--- src/rtl/el2_pkg.sv ---
// Shared types for the LSU address-check arbiter: request/response packets,
// size encodings and the response-register state.
package el2_pkg;

  localparam logic [1:0] SZ_BYTE = 2'd0;
  localparam logic [1:0] SZ_HALF = 2'd1;
  localparam logic [1:0] SZ_WORD = 2'd2;

  typedef enum logic {
    ST_EMPTY = 1'b0,
    ST_FULL  = 1'b1
  } el2_arb_state_e;

  typedef struct packed {
    logic [31:0] start_addr;
    logic [31:0] end_addr;
    logic [3:0]  rs1_region;
    logic [1:0]  size;
    logic        store;
    logic        dma;
  } el2_addrchk_req_t;

  typedef struct packed {
    logic       in_dccm;
    logic       in_pic;
    logic       external;
    logic       access_fault;
    logic       misaligned_fault;
    logic [3:0] mscause;
    logic       dma_err;
  } el2_addrchk_rsp_t;

endpackage

--- src/rtl/el2_lsu_addrchk_arb_if.sv ---
// Bus bundle between the core/DMA front-ends, the address checker and the
// response consumer. slave = arbiter view, master = environment view.
interface el2_lsu_addrchk_arb_if;
  logic        core_req_valid;
  logic        core_req_ready;
  logic [31:0] core_start_addr;
  logic [31:0] core_end_addr;
  logic [3:0]  core_rs1_region;
  logic [1:0]  core_size;
  logic        core_store;

  logic        dma_req_valid;
  logic        dma_req_ready;
  logic [31:0] dma_start_addr;
  logic [31:0] dma_end_addr;
  logic        dma_store;

  logic        chk_valid;
  logic        chk_dma;
  logic        chk_load;
  logic        chk_store;
  logic        chk_by;
  logic        chk_half;
  logic        chk_word;
  logic [31:0] chk_start_addr;
  logic [31:0] chk_end_addr;
  logic [3:0]  chk_rs1_region;
  logic        chk_in_dccm;
  logic        chk_in_pic;
  logic        chk_external;
  logic        chk_access_fault;
  logic        chk_misaligned_fault;
  logic [3:0]  chk_mscause;

  logic        rsp_valid;
  logic        rsp_ready;
  logic        rsp_dma;
  logic        rsp_in_dccm;
  logic        rsp_in_pic;
  logic        rsp_external;
  logic        rsp_access_fault;
  logic        rsp_misaligned_fault;
  logic [3:0]  rsp_mscause;
  logic        rsp_dma_err;

  modport slave (
    input  core_req_valid, core_start_addr, core_end_addr, core_rs1_region, core_size, core_store,
    output core_req_ready,
    input  dma_req_valid, dma_start_addr, dma_end_addr, dma_store,
    output dma_req_ready,
    output chk_valid, chk_dma, chk_load, chk_store, chk_by, chk_half, chk_word,
    output chk_start_addr, chk_end_addr, chk_rs1_region,
    input  chk_in_dccm, chk_in_pic, chk_external, chk_access_fault, chk_misaligned_fault, chk_mscause,
    input  rsp_ready,
    output rsp_valid, rsp_dma, rsp_in_dccm, rsp_in_pic, rsp_external,
    output rsp_access_fault, rsp_misaligned_fault, rsp_mscause, rsp_dma_err
  );

  modport master (
    output core_req_valid, core_start_addr, core_end_addr, core_rs1_region, core_size, core_store,
    input  core_req_ready,
    output dma_req_valid, dma_start_addr, dma_end_addr, dma_store,
    input  dma_req_ready,
    input  chk_valid, chk_dma, chk_load, chk_store, chk_by, chk_half, chk_word,
    input  chk_start_addr, chk_end_addr, chk_rs1_region,
    output chk_in_dccm, chk_in_pic, chk_external, chk_access_fault, chk_misaligned_fault, chk_mscause,
    output rsp_ready,
    input  rsp_valid, rsp_dma, rsp_in_dccm, rsp_in_pic, rsp_external,
    input  rsp_access_fault, rsp_misaligned_fault, rsp_mscause, rsp_dma_err
  );
endinterface

--- src/rtl/el2_lsu_addrchk_starve_ctr.sv ---
// DMA starvation counter: counts cycles a pending DMA request loses to the
// core and forces the DMA to win once the count reaches MAX.
module el2_lsu_addrchk_starve_ctr #(
  parameter int MAX = 4
) (
  input  logic clk,
  input  logic rst,
  input  logic dma_valid,
  input  logic gnt_dma,
  input  logic gnt_core,
  output logic force_dma
);

  localparam logic [7:0] MAX_C = 8'(MAX);

  logic [7:0] cnt_q;

  // Clear when DMA is served or withdraws; count losses only on real core grants
  always_ff @(posedge clk or posedge rst) begin
    if (rst)                          cnt_q <= '0;
    else if (!dma_valid || gnt_dma)   cnt_q <= '0;
    else if (gnt_core && cnt_q != MAX_C) cnt_q <= cnt_q + 8'd1;
  end

  assign force_dma = (cnt_q == MAX_C);

endmodule

--- src/rtl/el2_lsu_addrchk_arb.sv ---
// Core/DMA arbiter in front of the shared LSU address checker, with a
// one-entry registered response. Optional statistics counters are built
// when EL2_ADDRCHK_ARB_STATS_EN is defined.
module el2_lsu_addrchk_arb
  import el2_pkg::*;
#(
  parameter int DMA_MAX_STALL = 4,
  parameter int DCCM_ENABLE   = 1
) (
  input  logic clk,
  input  logic rst,
  el2_lsu_addrchk_arb_if.slave bus
`ifdef EL2_ADDRCHK_ARB_STATS_EN
  , output logic [15:0] stat_core_faults
  , output logic [15:0] stat_dma_errs
`endif
);

  el2_arb_state_e   state_q, state_d;
  el2_addrchk_req_t core_req, dma_req, sel_req;
  el2_addrchk_rsp_t rsp_d, rsp_q;
  logic             rsp_dma_q;
  logic             can_accept, force_dma, dma_win;
  logic             gnt_core, gnt_dma, gnt;

  // A grant is only possible when the response slot is free or draining
  assign can_accept = (state_q == ST_EMPTY) | bus.rsp_ready;
  assign dma_win    = bus.dma_req_valid & (~bus.core_req_valid | force_dma);
  assign gnt_dma    = can_accept & dma_win;
  assign gnt_core   = can_accept & bus.core_req_valid & ~dma_win;
  assign gnt        = gnt_core | gnt_dma;

  assign bus.core_req_ready = gnt_core;
  assign bus.dma_req_ready  = gnt_dma;

  el2_lsu_addrchk_starve_ctr #(.MAX(DMA_MAX_STALL)) u_starve (
    .clk       (clk),
    .rst       (rst),
    .dma_valid (bus.dma_req_valid),
    .gnt_dma   (gnt_dma),
    .gnt_core  (gnt_core),
    .force_dma (force_dma)
  );

  assign core_req = '{start_addr: bus.core_start_addr, end_addr: bus.core_end_addr,
                      rs1_region: bus.core_rs1_region, size: bus.core_size,
                      store: bus.core_store, dma: 1'b0};
  // DMA is always a word access; its region comes from the address itself
  assign dma_req  = '{start_addr: bus.dma_start_addr, end_addr: bus.dma_end_addr,
                      rs1_region: bus.dma_start_addr[31:28], size: SZ_WORD,
                      store: bus.dma_store, dma: 1'b1};

  // Select the granted packet; idle drives an all-zero packet
  always_comb begin
    sel_req = '0;
    if (gnt_dma)       sel_req = dma_req;
    else if (gnt_core) sel_req = core_req;
  end

  assign bus.chk_valid      = gnt;
  assign bus.chk_dma        = sel_req.dma;
  assign bus.chk_load       = gnt & ~sel_req.store;
  assign bus.chk_store      = sel_req.store;
  assign bus.chk_by         = gnt & (sel_req.size == SZ_BYTE);
  assign bus.chk_half       = gnt & (sel_req.size == SZ_HALF);
  assign bus.chk_word       = gnt & (sel_req.size == SZ_WORD);
  assign bus.chk_start_addr = sel_req.start_addr;
  assign bus.chk_end_addr   = sel_req.end_addr;
  assign bus.chk_rs1_region = sel_req.rs1_region;

  // Checker result as it will be captured; DMA outside DCCM/PIC is an error
  always_comb begin
    rsp_d                  = '0;
    rsp_d.in_dccm          = bus.chk_in_dccm;
    rsp_d.in_pic           = bus.chk_in_pic;
    rsp_d.external         = bus.chk_external;
    rsp_d.access_fault     = bus.chk_access_fault;
    rsp_d.misaligned_fault = bus.chk_misaligned_fault;
    rsp_d.mscause          = bus.chk_mscause;
    rsp_d.dma_err          = gnt_dma & ((DCCM_ENABLE == 0) | ~(bus.chk_in_dccm | bus.chk_in_pic));
  end

  // Response-slot state register
  always_ff @(posedge clk or posedge rst) begin
    if (rst) state_q <= ST_EMPTY;
    else     state_q <= state_d;
  end

  // Fill on any grant; drain only when consumed with nothing new behind it
  always_comb begin
    state_d = state_q;
    case (state_q)
      ST_EMPTY: if (gnt) state_d = ST_FULL;
      ST_FULL:  if (bus.rsp_ready && !gnt) state_d = ST_EMPTY;
      default:  state_d = ST_EMPTY;
    endcase
  end

  // Capture the checker result on grant; back-to-back grants overwrite in place
  always_ff @(posedge clk or posedge rst) begin
    if (rst) begin
      rsp_q     <= '0;
      rsp_dma_q <= 1'b0;
    end else if (gnt) begin
      rsp_q     <= rsp_d;
      rsp_dma_q <= gnt_dma;
    end
  end

  assign bus.rsp_valid            = (state_q == ST_FULL);
  assign bus.rsp_dma              = rsp_dma_q;
  assign bus.rsp_in_dccm          = rsp_q.in_dccm;
  assign bus.rsp_in_pic           = rsp_q.in_pic;
  assign bus.rsp_external         = rsp_q.external;
  assign bus.rsp_access_fault     = rsp_q.access_fault;
  assign bus.rsp_misaligned_fault = rsp_q.misaligned_fault;
  assign bus.rsp_mscause          = rsp_q.mscause;
  assign bus.rsp_dma_err          = rsp_q.dma_err;

`ifdef EL2_ADDRCHK_ARB_STATS_EN
  logic [15:0] core_faults_q, dma_errs_q;

  // Saturating tallies of faulting core responses and erroring DMA responses
  always_ff @(posedge clk or posedge rst) begin
    if (rst) begin
      core_faults_q <= '0;
      dma_errs_q    <= '0;
    end else begin
      if (gnt_core && (bus.chk_access_fault || bus.chk_misaligned_fault) && core_faults_q != 16'hFFFF)
        core_faults_q <= core_faults_q + 16'd1;
      if (gnt_dma && rsp_d.dma_err && dma_errs_q != 16'hFFFF)
        dma_errs_q <= dma_errs_q + 16'd1;
    end
  end

  assign stat_core_faults = core_faults_q;
  assign stat_dma_errs    = dma_errs_q;
`endif

endmodule

--- src/flat_wrapper.sv ---
// flat-port wrapper written by rule: the top's interface ports become plain ports
module el2_lsu_addrchk_arb_flat import el2_pkg::*;
#(
  parameter int DMA_MAX_STALL = 4,
  parameter int DCCM_ENABLE   = 1
)
  (clk, rst, bus_core_req_valid, bus_core_start_addr, bus_core_end_addr, bus_core_rs1_region, bus_core_size, bus_core_store, bus_core_req_ready, bus_dma_req_valid, bus_dma_start_addr, bus_dma_end_addr, bus_dma_store, bus_dma_req_ready, bus_chk_valid, bus_chk_dma, bus_chk_load, bus_chk_store, bus_chk_by, bus_chk_half, bus_chk_word, bus_chk_start_addr, bus_chk_end_addr, bus_chk_rs1_region, bus_chk_in_dccm, bus_chk_in_pic, bus_chk_external, bus_chk_access_fault, bus_chk_misaligned_fault, bus_chk_mscause, bus_rsp_ready, bus_rsp_valid, bus_rsp_dma, bus_rsp_in_dccm, bus_rsp_in_pic, bus_rsp_external, bus_rsp_access_fault, bus_rsp_misaligned_fault, bus_rsp_mscause, bus_rsp_dma_err);
  el2_lsu_addrchk_arb_if bus_i ();
  input  logic clk;
  input  logic rst;
  input wire logic [$bits(bus_i.core_req_valid)-1:0] bus_core_req_valid;
  input wire logic [$bits(bus_i.core_start_addr)-1:0] bus_core_start_addr;
  input wire logic [$bits(bus_i.core_end_addr)-1:0] bus_core_end_addr;
  input wire logic [$bits(bus_i.core_rs1_region)-1:0] bus_core_rs1_region;
  input wire logic [$bits(bus_i.core_size)-1:0] bus_core_size;
  input wire logic [$bits(bus_i.core_store)-1:0] bus_core_store;
  output wire logic [$bits(bus_i.core_req_ready)-1:0] bus_core_req_ready;
  input wire logic [$bits(bus_i.dma_req_valid)-1:0] bus_dma_req_valid;
  input wire logic [$bits(bus_i.dma_start_addr)-1:0] bus_dma_start_addr;
  input wire logic [$bits(bus_i.dma_end_addr)-1:0] bus_dma_end_addr;
  input wire logic [$bits(bus_i.dma_store)-1:0] bus_dma_store;
  output wire logic [$bits(bus_i.dma_req_ready)-1:0] bus_dma_req_ready;
  output wire logic [$bits(bus_i.chk_valid)-1:0] bus_chk_valid;
  output wire logic [$bits(bus_i.chk_dma)-1:0] bus_chk_dma;
  output wire logic [$bits(bus_i.chk_load)-1:0] bus_chk_load;
  output wire logic [$bits(bus_i.chk_store)-1:0] bus_chk_store;
  output wire logic [$bits(bus_i.chk_by)-1:0] bus_chk_by;
  output wire logic [$bits(bus_i.chk_half)-1:0] bus_chk_half;
  output wire logic [$bits(bus_i.chk_word)-1:0] bus_chk_word;
  output wire logic [$bits(bus_i.chk_start_addr)-1:0] bus_chk_start_addr;
  output wire logic [$bits(bus_i.chk_end_addr)-1:0] bus_chk_end_addr;
  output wire logic [$bits(bus_i.chk_rs1_region)-1:0] bus_chk_rs1_region;
  input wire logic [$bits(bus_i.chk_in_dccm)-1:0] bus_chk_in_dccm;
  input wire logic [$bits(bus_i.chk_in_pic)-1:0] bus_chk_in_pic;
  input wire logic [$bits(bus_i.chk_external)-1:0] bus_chk_external;
  input wire logic [$bits(bus_i.chk_access_fault)-1:0] bus_chk_access_fault;
  input wire logic [$bits(bus_i.chk_misaligned_fault)-1:0] bus_chk_misaligned_fault;
  input wire logic [$bits(bus_i.chk_mscause)-1:0] bus_chk_mscause;
  input wire logic [$bits(bus_i.rsp_ready)-1:0] bus_rsp_ready;
  output wire logic [$bits(bus_i.rsp_valid)-1:0] bus_rsp_valid;
  output wire logic [$bits(bus_i.rsp_dma)-1:0] bus_rsp_dma;
  output wire logic [$bits(bus_i.rsp_in_dccm)-1:0] bus_rsp_in_dccm;
  output wire logic [$bits(bus_i.rsp_in_pic)-1:0] bus_rsp_in_pic;
  output wire logic [$bits(bus_i.rsp_external)-1:0] bus_rsp_external;
  output wire logic [$bits(bus_i.rsp_access_fault)-1:0] bus_rsp_access_fault;
  output wire logic [$bits(bus_i.rsp_misaligned_fault)-1:0] bus_rsp_misaligned_fault;
  output wire logic [$bits(bus_i.rsp_mscause)-1:0] bus_rsp_mscause;
  output wire logic [$bits(bus_i.rsp_dma_err)-1:0] bus_rsp_dma_err;
  assign bus_i.core_req_valid = bus_core_req_valid;
  assign bus_i.core_start_addr = bus_core_start_addr;
  assign bus_i.core_end_addr = bus_core_end_addr;
  assign bus_i.core_rs1_region = bus_core_rs1_region;
  assign bus_i.core_size = bus_core_size;
  assign bus_i.core_store = bus_core_store;
  assign bus_core_req_ready = bus_i.core_req_ready;
  assign bus_i.dma_req_valid = bus_dma_req_valid;
  assign bus_i.dma_start_addr = bus_dma_start_addr;
  assign bus_i.dma_end_addr = bus_dma_end_addr;
  assign bus_i.dma_store = bus_dma_store;
  assign bus_dma_req_ready = bus_i.dma_req_ready;
  assign bus_chk_valid = bus_i.chk_valid;
  assign bus_chk_dma = bus_i.chk_dma;
  assign bus_chk_load = bus_i.chk_load;
  assign bus_chk_store = bus_i.chk_store;
  assign bus_chk_by = bus_i.chk_by;
  assign bus_chk_half = bus_i.chk_half;
  assign bus_chk_word = bus_i.chk_word;
  assign bus_chk_start_addr = bus_i.chk_start_addr;
  assign bus_chk_end_addr = bus_i.chk_end_addr;
  assign bus_chk_rs1_region = bus_i.chk_rs1_region;
  assign bus_i.chk_in_dccm = bus_chk_in_dccm;
  assign bus_i.chk_in_pic = bus_chk_in_pic;
  assign bus_i.chk_external = bus_chk_external;
  assign bus_i.chk_access_fault = bus_chk_access_fault;
  assign bus_i.chk_misaligned_fault = bus_chk_misaligned_fault;
  assign bus_i.chk_mscause = bus_chk_mscause;
  assign bus_i.rsp_ready = bus_rsp_ready;
  assign bus_rsp_valid = bus_i.rsp_valid;
  assign bus_rsp_dma = bus_i.rsp_dma;
  assign bus_rsp_in_dccm = bus_i.rsp_in_dccm;
  assign bus_rsp_in_pic = bus_i.rsp_in_pic;
  assign bus_rsp_external = bus_i.rsp_external;
  assign bus_rsp_access_fault = bus_i.rsp_access_fault;
  assign bus_rsp_misaligned_fault = bus_i.rsp_misaligned_fault;
  assign bus_rsp_mscause = bus_i.rsp_mscause;
  assign bus_rsp_dma_err = bus_i.rsp_dma_err;
  el2_lsu_addrchk_arb #(.DMA_MAX_STALL(DMA_MAX_STALL), .DCCM_ENABLE(DCCM_ENABLE)) u_core (.clk(clk), .rst(rst), .bus(bus_i));
endmodule
--- config.mk ---
export PLATFORM = asap7
export DESIGN_NAME = el2_lsu_addrchk_arb_flat
export DESIGN_NICKNAME = d
export VERILOG_FILES = /design/src/rtl/el2_pkg.sv /design/src/rtl/el2_lsu_addrchk_arb_if.sv /design/src/rtl/el2_lsu_addrchk_starve_ctr.sv /design/src/rtl/el2_lsu_addrchk_arb.sv /design/src/flat_wrapper.sv
export SDC_FILE = /design/constraint.sdc
export NUM_CORES = 1
export LEC_CHECK = 0
export BUFFER_PORTS_ARGS = -buffer_cell BUFx2_ASAP7_75t_R
export CORE_MARGIN = 1.5
export CORE_UTILIZATION = 39
export CORNER = TC
export CTS_CLUSTER_SIZE = 24
export DETAILED_ROUTE_END_ITERATION = 16
export GPL_TIMING_DRIVEN = 1
export PLACE_DENSITY = 0.89
export SLEW_MARGIN = 25
export SYNTH_ARGS = -nofsm -noshare
export SYNTH_HDL_FRONTEND = slang
export SYNTH_SLANG_ARGS = --single-unit
--- constraint.sdc ---
# times in ps, capacitances in fF
create_clock -name clk -period 660 [get_ports clk]
set_input_delay 33 -clock clk [delete_from_list [all_inputs] [get_ports clk]]
set_output_delay 33 -clock clk [all_outputs]
set_load 1 [all_outputs]
Yosys cells after proc, flatten, opt, wreduce, memory -nomap -nowiden
Index checks and enable logic that the tools add are counted.

$add $sub $neg: 1. Multipliers: 0. Div/mod/pow operators: 0. Magnitude comparators: 0. Eq/ne operators: 4. Shift-type cells: 0. Mux-type cells: 7. Bitwise operators: 18. Reductions and logical operators: 7.

Operators with widths (count): $mux W72 (2); $mux W8 (2); $and A1 B1 Y1 (9); $add A8 B1 Y8 const B (1); $eq A8 B3 Y1 const B (1); $ne A8 B3 Y1 const B (1); $not A1 Y1 (5); $or A1 B1 Y1 (4); $eq A2 B1 Y1 const B (1); $eq A2 B2 Y1 const B (1); $logic_and A1 B1 Y1 (2); $logic_not A1 Y1 (2); $logic_not A2 Y1 (1); $mux W1 (2); $pmux W1 S2 (1); $reduce_bool A2 Y1 (1); $logic_or A1 B1 Y1 (1).

Register bits: 20. Latch bits: 0. Memory bits (writable): 0. Memory bits (read-only): 0. Bits of input ports: 150. Output and inout bits: 89. Logic and storage cells: 47. Memories: 0.

Longest topological paths before layout
Gate-level depths: netlist of run 1.

Depth after elaboration: 10. Mapped depth: 6. Mapped depth without buffers: 5.

Cells and area by module
A second synthesis of run 1 with hierarchy kept.

Cells, all modules: 192. Area, all modules: 26.827 um^2.

By module, submodules not included: el2_lsu_addrchk_arb (times used 1, cells each 152, area an instance 20.616 um^2, sequential area each 4.549 um^2); el2_lsu_addrchk_starve_ctr (times used 1, cells each 40, area an instance 6.211 um^2, sequential area each 3.033 um^2).

Least setup slack after synthesis of run 1
OpenSTA, ideal clock, no wires.

Kind: register to output. Start point: register u_core.u_starve.cnt_q[0]. End point: output port bus_chk_start_addr[12]. Arrival: 255.8 ps. Data required time: 627.0 ps. Slack: 371.2 ps. Cell stages (with the launch flop): 7. Buffers on the path: 2. Cell sequence: DFFASRHQNx1 -> AND4x1 -> AND5x2 -> OA21x2 -> BUFx6f -> BUFx6f -> AO32x2.

Cells in the longest elaborated chain, start to end: 7. Elaborated cells between the ends (all ways): 8. Classes of those cells: eq/ne (1); mux (2); bitwise (5).

Ends and longest elaborated chain: start: declaration (line el2_lsu_addrchk_starve_ctr.sv:16) `logic [7:0] cnt_q;`; start signal: assignment (line el2_lsu_addrchk_starve_ctr.sv:22) `else if (gnt_core && cnt_q != MAX_C) cnt_q <= cnt_q + 8'd1;`; $eq A8 B3 Y1 * (line el2_lsu_addrchk_starve_ctr.sv:25) `assign force_dma = (cnt_q == MAX_C);`; $or A1 B1 Y1 * (line el2_lsu_addrchk_arb.sv:28) `assign dma_win = bus.dma_req_valid & (~bus.core_req_valid | force_dma);`; $and A1 B1 Y1 * (line el2_lsu_addrchk_arb.sv:28); $not A1 Y1 (line el2_lsu_addrchk_arb.sv:30) `assign gnt_core = can_accept & bus.core_req_valid & ~dma_win;`; $and A1 B1 Y1 (line el2_lsu_addrchk_arb.sv:30); $mux W72 (line el2_lsu_addrchk_arb.sv:57) `else if (gnt_core) sel_req = core_req;`; $mux W72 * (line el2_lsu_addrchk_arb.sv:56) `if (gnt_dma) sel_req = dma_req;`; end: declaration (line flat_wrapper.sv:30) `output wire logic [$bits(bus_i.chk_start_addr)-1:0] bus_chk_start_addr;`.

Mark *: on every way between the ends. The rest lies on a longest branch, timed or not.

Final worst setup path of run 1
Start point: register u_core.state_q, in the netlist u_core.bus.rsp_valid. End point: output port bus_chk_start_addr[18].

Cells in the longest elaborated chain, start to end: 6. Elaborated cells between the ends (all ways): 7. Classes of those cells: mux (2); bitwise (5).

Ends and longest elaborated chain: start: declaration (line el2_lsu_addrchk_arb.sv:19) `el2_arb_state_e state_q, state_d;`; start signal: assignment (line el2_lsu_addrchk_arb.sv:86) `else state_q <= state_d;`; $not A1 Y1 * (line el2_lsu_addrchk_arb.sv:27) `assign can_accept = (state_q == ST_EMPTY) | bus.rsp_ready;`; $or A1 B1 Y1 * (line el2_lsu_addrchk_arb.sv:27); $and A1 B1 Y1 (2 in a row) (line el2_lsu_addrchk_arb.sv:30); $mux W72 (line el2_lsu_addrchk_arb.sv:57); $mux W72 * (line el2_lsu_addrchk_arb.sv:56).

Marked as above.

==> impl_results.md, run 1 <==
* Final hold vios at 0
* Internal power component at 0.0668 mW
* M4 Use GR at 6.73%
* DR iter-0 viols at 150
* Fin worst setup slack at 185 ps
* Avg WL per Cell at 2.61 microns
* DR pass1 iterations at 4
* Vias in the first global route at 3189
* Max clock buf depth at 2
* Library cells used by synthesis at 26
* WL M3 at 551 microns
* P&R area growth vs syn at 71.0%
* Fraction of layout cells with a size suffix above 1 at 62.6%
* Pin count of the biggest net entering global routing at 74
* Syn Area/Cell at 0.126 sq um
* Hold Buf Count CTS at 0
* Least-Margin Pin Slew at 214 ps
* Drc violations at 0
* Synthesized flop and latch total at 20
* Share of power burned in registers at 29.8%
* Ranking of synthesized cells by area: AO32x1, DFFASRHQNx1, BUFx2, OA21x2, INVx1
* CTS root buffer: BUFx2
* CTS resizes at 0
* M2 usage at 23.1%
* Setup violators final at 0
* Diode count at 0
* IO buf count at 238
* Crit share post-route at 72.0%
* MaxCap Viol Count at 0
* Syn Inst Count at 203
* Congestion Overflow GR at 0
* DRT M2 WL at 386 microns
* Layout Nets at 590
* Fmax at 2.10 GHz
* Total CTS buffers at 3
* Worst-skew pair later-pin latency at 46 ps
* Crit-path cells: OR2x2 -> NAND2x1 -> AOI21x1 -> BUFx3 -> AO32x2 -> BUFx2
* Net switching power at 0.0376 mW
* Most common cell in the synthesized netlist: AO32x1
* Row count at 29
* Clock group share of total power at 14.6%
* Synth top area share at 30.6%
* Vias/cell at 7.26
* Worst-path fanout max at 73
* DP Worst Slack at 251 ps
* Total negative slack at 0 ps
* Slowest stage cell, crit path: OR2x2
* Die X at 11.1 microns
* Core area at 63.0 sq um
* GP Congestion at 0.582
* M4 WL at 218 microns
* Critical Path RT at 627 ps
* Post-synthesis async set-or-reset flop share at 100%
* Arrival @ worst endpoint at 442 ps
* Synth Flop Type: DFFASRHQNx1
* Clock Pin Slew Worst Setup and Hold Paths at 33 ps
* Starting density of the core at 40.5%
* GR peak layer: M2
* Pwr/cell area at 2400 mW/mm^2
* YS warnings at 1
* Fin crit period at 475 ps
* Comb pwr share at 55.6%
* RSZ-0062 raised after global routing: no
* VDD IR-drop max at 731 uV
* Crit path largest cell delay at 88 ps
* CP endpoint kind: output pin
* Cell taking the most area after synthesis: AO32x1
* Global-route usage over all layers at 11.7%
* First-pass GRT wire length at 1840 microns
* Final max-slew violation count at 0
* Mapped Area at 25.5 sq um
* Worst Skew at 3.67 ps
* # clock sinks at 20
* WL final at 1300 microns
* Kind of critical path: flop to output pin
* Register area share after synthesis at 29.7%
* Final ANT Viol Nets at 0
* P_leak at 34.2 nW
* Post-CTS Setup Repair Bufs at 0
* Top cells by count, synth: AO32x1, INVx1, BUFx2
* Element type at the critical path start: flop
* Max-slew headroom at 33.1%
* Post-DP HPWL at 1070 microns
* Routing usage on M3 at 21.2%
* Total power at 0.104 mW
* Worst hold path type: input pin to flop
* Total number of vias at 3600
* Run status: finished, final reports clean
* Switching Share at 36.0%
* Die height at 11.1 microns
* IO Pins at 239
* CTS tree: done
* Die area at 123 sq um
* H-tree depth at 1
[flip-flops by register name, indices dropped and copies added, names as in the netlist]
| register | flops |
|---|---|
| u_core.bus.rsp_valid | 1 |
| u_core.bus.rsp_mscause | 4 |
| u_core.u_starve.cnt_q | 8 |
| u_core.bus.rsp_in_dccm | 1 |
| u_core.bus.rsp_in_pic | 1 |
| u_core.bus.rsp_external | 1 |
| u_core.bus.rsp_dma | 1 |
| u_core.bus.rsp_dma_err | 1 |
| u_core.bus.rsp_access_fault | 1 |
| u_core.bus.rsp_misaligned_fault | 1 |
[worst max-delay path, delay by kind of cell (launching register included)]
kind | cells | cell delay, ps
flip-flops | 1 | 73
AND/OR/NAND/NOR | 2 | 135
buffers and inverters | 2 | 73
AO/OA/AOI/OAI | 2 | 84
[worst paths after layout]
| check | start | endpoint | slack [ps] | cells past startpoint |
|---|---|---|---|---|
| max | u_core.bus.rsp_valid$_DFF_PP0_ | bus_chk_start_addr[18] | 185 | 6 |
| min | bus_chk_in_dccm | u_core.bus.rsp_dma_err$_DFFE_PP0P_ | 12 | 3 |
| max reg2reg | u_core.bus.rsp_valid$_DFF_PP0_ | u_core.bus.rsp_access_fault$_DFFE_PP0P_ | 289 | 4 |
| min reg2reg | u_core.bus.rsp_dma_err$_DFFE_PP0P_ | u_core.bus.rsp_dma_err$_DFFE_PP0P_ | 66 | 2 |
| max in group asynchronous | rst | u_core.u_starve.cnt_q[0]$_DFFE_PP0P_ | 607 | 2 |
| min in group asynchronous | rst | u_core.bus.rsp_mscause[1]$_DFFE_PP0P_ | 23 | 2 |
[through the flow]
step                      util [%]  hold slack, ps  instance area, sq um  cells
after global routing          69.2            9.71                  43.6    496
after global placement        68.9            65.9                  43.4    493
final                         69.2            12.1                  43.6    496
after floorplan                  -            47.4                  26.3    222
after CTS                     69.2            11.2                  43.6    496
after detailed placement      68.9            66.1                  43.4    493
[power groups by stage]
stage | Clock (mW) | Combinational [mW] | Sequential [mW]
3_5_place_dp | 0 | 0.0579 | 0.0321
3_3_place_gp | 0 | 0.0572 | 0.0320
4_1_cts | 0.0155 | 0.0581 | 0.0312
6_report | 0.0152 | 0.0581 | 0.0311
2_1_floorplan | 0 | 0.0284 | 0.0318
5_1_grt | 0.0166 | 0.0607 | 0.0313
[per-layer routing]
metal | vias to the layer above | part of all wire [%]
M6 | 0 | 0
M7 | - | 0
M5 | 0 | 11
M4 | 138 | 17
M3 | 422 | 43
M2 | 1769 | 30
M1 | 1271 | -
[cell type report]
cell class,count,area [sq um]
inverter,24,1.05
fill,341,19.4
multi-input combinational,132,14.8
tie,20,0.875
sequential,20,7.58
timing repair buffer,239,17.4
tap,58,1.69
clock buffer,3,0.219
[cell families after synthesis]
logic type / share of synthesized area (%)
flops: 29.7
compound gates: 42.5
simple gates: 12.9
buf+inv: 12.2
xor+xnor: 2.52
other cells: 0.172
[cell usage in the layout (no fill, tap or decap), types with 2 or more instances in the layout]
cell         instances
OR2x2               11
AND3x1               9
NAND2x1              2
AO32x2               2
OA21x2              11
AND4x1               4
AOI211x1             3
OAI21x1              3
AO21x1               6
TIEHIx1             20
INVx1               24
XNOR2x2              3
OR3x1                3
BUFx2              241
AO32x1              67
DFFASRHQNx1         20
Power figures use the tool's default switching activity.
==> inputs of run 2 (changes only) <==
--- a/config.mk
+++ b/config.mk
@@ -5,14 +5,15 @@
 export SDC_FILE = /design/constraint.sdc
 export NUM_CORES = 1
 export LEC_CHECK = 0
+export ABC_AREA = 1
 export BUFFER_PORTS_ARGS = -buffer_cell BUFx2_ASAP7_75t_R
 export CORE_MARGIN = 1.5
-export CORE_UTILIZATION = 39
+export CORE_UTILIZATION = 41
 export CORNER = TC
 export CTS_CLUSTER_SIZE = 24
 export DETAILED_ROUTE_END_ITERATION = 16
 export GPL_TIMING_DRIVEN = 1
-export PLACE_DENSITY = 0.89
+export PLACE_DENSITY = 0.83
 export SLEW_MARGIN = 25
 export SYNTH_ARGS = -nofsm -noshare
 export SYNTH_HDL_FRONTEND = slang
==> constraint.sdc (replaced) <==
# times in ps, capacitances in fF
create_clock -name clk -period 460 [get_ports clk]
set_input_delay 23 -clock clk [delete_from_list [all_inputs] [get_ports clk]]
set_output_delay 23 -clock clk [all_outputs]
set_load 1 [all_outputs]
==> impl_results.md, run 2 <==
* MaxCap Viol Count at 0
* P&R area growth vs syn at 54.5%
* Drc violations at 0
* Post-synthesis async set-or-reset flop share at 100%
* Biggest register: u_core.u_starve.cnt_q
* Max clock buf depth at 2
* IO buf count at 238
* Global-route usage over all layers at 9.99%
* DR pass1 iterations at 4
* Syn Inst Count at 348
* Most frequent cells in the layout: BUFx2, INVx1, NOR2x1
* Total CTS buffers at 3
* Row count at 33
* Synthesized-area fraction occupied by adder cells at 0%
* Post-layout util at 66.0%
* Crit share post-route at 90.7%
* Fraction of layout cells with a size suffix above 1 at 55.0%
* Most common cell in the synthesized netlist: INVx1
* Synth top area share at 21.7%
* # clock sinks at 20
* Fillers at 452
* Register area share after synthesis at 21.7%
* CP endpoint kind: output pin
* IO Pins at 239
* Internal power component at 0.124 mW
* CTS tree: done
* RSZ-0062 raised after global routing: no
* Syn Area/Cell at 0.100 sq um
* DR iter-0 viols at 78
* H-tree depth at 1
* Setup violators final at 0
* Comb pwr share at 60.4%
* Element type at the critical path start: flop
* Reg2reg setup slack at 148 ps
* Total number of vias at 3776
* Worst hold path type: input pin to flop
* Final hold vios at 0
* Hold WS at 2.09 ps
* Run status: finished, final reports clean
* YS warnings at 1
* Vias in the first global route at 3612
* Hold Buf Count CTS at 8
* GP Congestion at 0.552
* Vias/cell at 5.65
* Kind of critical path: flop to output pin
* Compound-Gate Fraction of Synth Area at 28.8%
* Fin worst setup slack at 43.0 ps
* Simple-gate area share of the yosys netlist at 28.8%
* First-pass GRT wire length at 1910 microns
* Total power at 0.204 mW
* Pin count of the biggest net entering global routing at 65
* Fin crit period at 417 ps
* Clock Pin Slew Worst Setup and Hold Paths at 35 ps
* Starting density of the core at 42.7%
* Worst Skew at 3.55 ps
* FF/Latch Area at 7.58 sq um
* VDD IR-drop max at 1430 uV
* Pwr/cell area at 3770 mW/mm^2
* Top cells by count, synth: INVx1, NOR2x1, AO21x2
* Post-CTS Setup Repair Bufs at 0
* Post-DP HPWL at 1160 microns
* Arrival @ worst endpoint at 394 ps
* Xor-xnor portion of the synthesized cell area at 0.459%
* Area of the multi-input gates at 20.3 sq um
* Die X at 12.2 microns
* Final max-slew violation count at 0
* Final ANT Viol Nets at 0
* Die height at 12.2 microns
* CTS root buffer: BUFx2
* P_leak at 43.9 nW
* Switching Share at 39.0%
* Hold path startpoint: bus_chk_in_pic
* Clock group share of total power at 14.7%
* Share of power burned in registers at 24.9%
* Worst reg-to-reg path cell count at 7
* Max-slew headroom at 46.4%
* Least-Margin Pin Slew at 172 ps
* Synthesized flop and latch total at 20
* Worst-path fanout max at 64
* WL final at 1310 microns
* Library cells used by synthesis at 30
* Cell taking the most area after synthesis: DFFASRHQNx1
* Total negative slack at 0 ps
* Congestion Overflow GR at 0
* Worst Setup EP: bus_chk_end_addr[22]
* CTS resizes at 0
* Die area at 150 sq um
* Max FFs per register at 8
* Ranking of synthesized cells by area: DFFASRHQNx1, NOR2x1, AO21x2, INVx1, OAI22x1
* Most common cell after layout, fill and taps aside: BUFx2
* Mapped Area at 34.9 sq um
* Largest family of logic cells by synthesized area: simple AND/OR/NAND/NOR gates
* FF-to-FF Start: u_core.u_starve.cnt_q[3]$_DFFE_PP0P_
* Core area at 81.8 sq um
* DP Worst Slack at 106 ps
* Critical Path RT at 437 ps
* CP startpoint: u_core.u_starve.cnt_q[3]$_DFFE_PP0P_
* Synth Flop Type: DFFASRHQNx1
* Worst r2r dst: u_core.bus.rsp_dma$_DFFE_PP0P_
* Worst-skew pair later-pin latency at 47 ps
* Layout Nets at 753
* Net switching power at 0.0794 mW
* Diode count at 0
* Fmax at 2.40 GHz
* Avg WL per Cell at 1.96 microns
[run 2: cell count changes in the layout (fill, tap and decap cells not counted), moves of 9 or more]
cell,delta
AO32x1,-67
OA21x2,-10
NOR2x1,+72
AO21x2,+59
NAND2x1,+9
OAI22x1,+9
OR2x2,-10
INVx1,+78
[run 2: cell families (layout without fill, tap and decap cells)]
group | count (synthesis) | after routing
XOR/XNOR | 1 | 1
AND/OR/NAND/NOR | 108 | 108
AO/OA/AOI/OAI | 94 | 94
buffers and inverters | 124 | 359
other | 1 | 20
flip-flops | 20 | 20
[run 2: worst max-delay path, cell delays in order (launching register included)]
cell         delay (ps)
DFFASRHQNx1          82
NAND2x1              30
INVx1                14
NAND2x1              14
OAI21x1              18
NAND3x2              45
INVx4                61
AO21x2               46
BUFx2                22
[run 2: area by class of cell]
type,instances,area share (%)
Clock buffer,4,0.729
Inverter,107,8.86
Multi-Input combinational cell,203,37.5
Sequential cell,20,14.0
Tap cell,66,3.56
Tie cell,20,1.62
Timing Repair Buffer,248,33.6
[run 2: routing by layer]
metal,GRT usage (%),wire length (microns)
M5,4.65,126
M7,0,0
M3,18.9,534
M6,0,0
M2,19.3,409
M4,6.33,237
[run 2: power groups by stage]
| stage | registers [mW] | logic, mW | clock network, mW |
|---|---|---|---|
| 3_5_place_dp | 0.0521 | 0.122 | 0 |
| 4_1_cts | 0.0507 | 0.124 | 0.0307 |
| 3_3_place_gp | 0.0519 | 0.121 | 0 |
| 5_1_grt | 0.0511 | 0.130 | 0.0315 |
| 6_report | 0.0507 | 0.123 | 0.0299 |
| 2_1_floorplan | 0.0516 | 0.0764 | 0 |
[run 2: per-stage QoR]
| step | cells | area (sq um) |
|---|---|---|
| CTS | 668 | 54.0 |
| finish | 668 | 54.0 |
| floorplan | 367 | 35.8 |
| global route | 668 | 54.0 |
| detailed placement | 656 | 53.0 |
| global placement | 656 | 53.0 |
[run 2: worst min-delay path by stage]
stage | end | slack (ps) | depth (start not counted)
3_5_place_dp | u_core.bus.rsp_mscause[1]$_DFFE_PP0P_ | 48 | 2
6_report | u_core.bus.rsp_dma_err$_DFFE_PP0P_ | 2 | 4
4_1_cts | u_core.bus.rsp_dma_err$_DFFE_PP0P_ | 2 | 4
5_1_grt | u_core.bus.rsp_dma_err$_DFFE_PP0P_ | 1 | 4
3_3_place_gp | u_core.bus.rsp_mscause[1]$_DFFE_PP0P_ | 47 | 2
2_1_floorplan | u_core.bus.rsp_access_fault$_DFFE_PP0P_ | 31 | 1
==> inputs of run 3 (changes only) <==
==> constraint.sdc (replaced) <==
# times in ps, capacitances in fF
create_clock -name clk -period 460 [get_ports clk]
set_input_delay 23 -clock clk [delete_from_list [all_inputs] [get_ports clk]]
set_output_delay 23 -clock clk [all_outputs]
set_load 10 [all_outputs]
==> impl_results.md, run 3 (synthesis gave the netlist of run 2 again) <==
* Kind of critical path: flop to output pin
* Global-route usage over all layers at 10.0%
* Worst-path fanout max at 64
* Worst reg-to-reg path cell count at 7
* Drc violations at 0
* Run status: finished, final reports clean
* Post-DP HPWL at 1160 microns
* Switching Share at 54.7%
* Pwr/cell area at 5140 mW/mm^2
* Max-slew headroom at 46.5%
* Clock Pin Slew Worst Setup and Hold Paths at 35 ps
* Least-Margin Pin Slew at 171 ps
* Vias in the first global route at 3692
* Fmax at 2.25 GHz
* Diode count at 0
* Final ANT Viol Nets at 0
* CTS tree: done
* Vias/cell at 5.69
* Post-CTS Setup Repair Bufs at 0
* P&R area growth vs syn at 54.5%
* # clock sinks at 20
* Hold Crit Depth at 4
* Max FFs per register at 8
* IO buf count at 238
* DR iter-0 viols at 89
* DR pass1 iterations at 3
* Max clock buf depth at 2
* Fraction of layout cells with a size suffix above 1 at 55.0%
* H-tree depth at 1
* CP endpoint kind: output pin
* Worst hold path type: input pin to flop
* Pin count of the biggest net entering global routing at 65
* Arrival @ worst endpoint at 421 ps
* Worst Skew at 3.97 ps
* Row count at 33
* Most frequent cells in the layout: BUFx2, INVx1, NOR2x1
* Comb pwr share at 70.9%
* Final hold vios at 0
* Die area at 150 sq um
* Die X at 12.2 microns
* Net switching power at 0.152 mW
* Most common cell after layout, fill and taps aside: BUFx2
* Critical Path RT at 437 ps
* CTS root buffer: BUFx2
* Avg WL per Cell at 1.97 microns
* Total CTS buffers at 3
* Biggest register: u_core.u_starve.cnt_q
* Layout Nets at 753
* Clock group share of total power at 10.8%
* Die height at 12.2 microns
* Total power at 0.277 mW
* Worst-skew pair later-pin latency at 47 ps
* Congestion Overflow GR at 0
* MaxCap Viol Count at 0
* Total negative slack at 0 ps
* Fin crit period at 444 ps
* Share of power burned in registers at 18.3%
* Crit share post-route at 96.6%
* WL final at 1320 microns
* First-pass GRT wire length at 1910 microns
* Core area at 81.8 sq um
* Total number of vias at 3802
* Internal power component at 0.126 mW
* RSZ-0062 raised after global routing: no
* Setup violators final at 0
* P_leak at 43.9 nW
* GP Congestion at 0.553
* VDD IR-drop max at 1780 uV
* Final max-slew violation count at 0
* Starting density of the core at 42.7%
* IO Pins at 239
* Element type at the critical path start: flop
run 3: cell counts in the layout (fill, tap and decap cells not counted):
Identical to the previous run, type by type.
run 3: per-stage QoR:
stage / hold slack [ps] / instances / util (%) / area, sq um / worst slack, ps
floorplan: 30.9 / 367 / - / 35.8 / 155
global placement: 47.5 / 656 / 64.8 / 53.0 / 98.5
detailed placement: 47.7 / 656 / 64.8 / 53.0 / 90.3
CTS: 1.41 / 668 / 66.0 / 54.0 / 33.9
global route: 2.31 / 668 / 66.0 / 54.0 / 9.32
finish: 1.46 / 668 / 66.0 / 54.0 / 15.8
run 3: critical path, stage by stage (launching register included):
cell and delay [ps]:
DFFASRHQNx1 89, NAND2x2 22, INVx1 12, NAND2x1 15, OAI21x1 19, NAND3x2 46
INVx4 55, AO21x2 49, BUFx2 36
run 3: final cells by class:
cell class              count  area [sq um]
fillers                   476          27.8
repair buffers            248          18.2
inverters                 107          4.78
multi-input cells         203          20.3
tie cells                  20         0.875
well taps                  66          1.92
flip-flops and latches     20          7.58
clock buffers               4         0.394
run 3: power groups by stage:
stage                     Combinational (mW)  Clock [mW]  Sequential (mW)
after floorplan                        0.150           0           0.0516
after global placement                 0.194           0           0.0519
after detailed placement               0.196           0           0.0523
after CTS                              0.197      0.0303           0.0509
after global routing                   0.203      0.0320           0.0512
final                                  0.197      0.0299           0.0508
run 3: layer usage:
layer  wire, microns  GRT usage (%)  vias to the layer above  part of all wire (%)
M6                 0              0                        0                     0
M1                 -              -                     1522                     -
M3               538           19.0                      345                    41
M5               128           4.71                        0                   9.7
M2               415           19.8                     1823                    32
M4               232           5.72                      112                    18
M7                 0              0                        -                     0
run 3: worst paths after layout:
| path | start | endpoint | slack [ps] |
|---|---|---|---|
| worst max-delay path | u_core.u_starve.cnt_q[0]$_DFFE_PP0P_ | bus_chk_end_addr[18] | 16 |
| worst min-delay path | bus_chk_in_pic | u_core.bus.rsp_dma_err$_DFFE_PP0P_ | 1 |
| worst max register to register | u_core.u_starve.cnt_q[3]$_DFFE_PP0P_ | u_core.bus.rsp_dma$_DFFE_PP0P_ | 151 |
| worst min register to register | u_core.bus.rsp_dma_err$_DFFE_PP0P_ | u_core.bus.rsp_dma_err$_DFFE_PP0P_ | 58 |
| max in group asynchronous | rst | u_core.bus.rsp_dma_err$_DFFE_PP0P_ | 417 |
| min in group asynchronous | rst | u_core.bus.rsp_mscause[0]$_DFFE_PP0P_ | 12 |
run 3: timing repair:
item                      4_1_cts  5_1_grt
gates resized for setup         0        0
hold endpoints to repair        8        0
hold buffers                    8        0
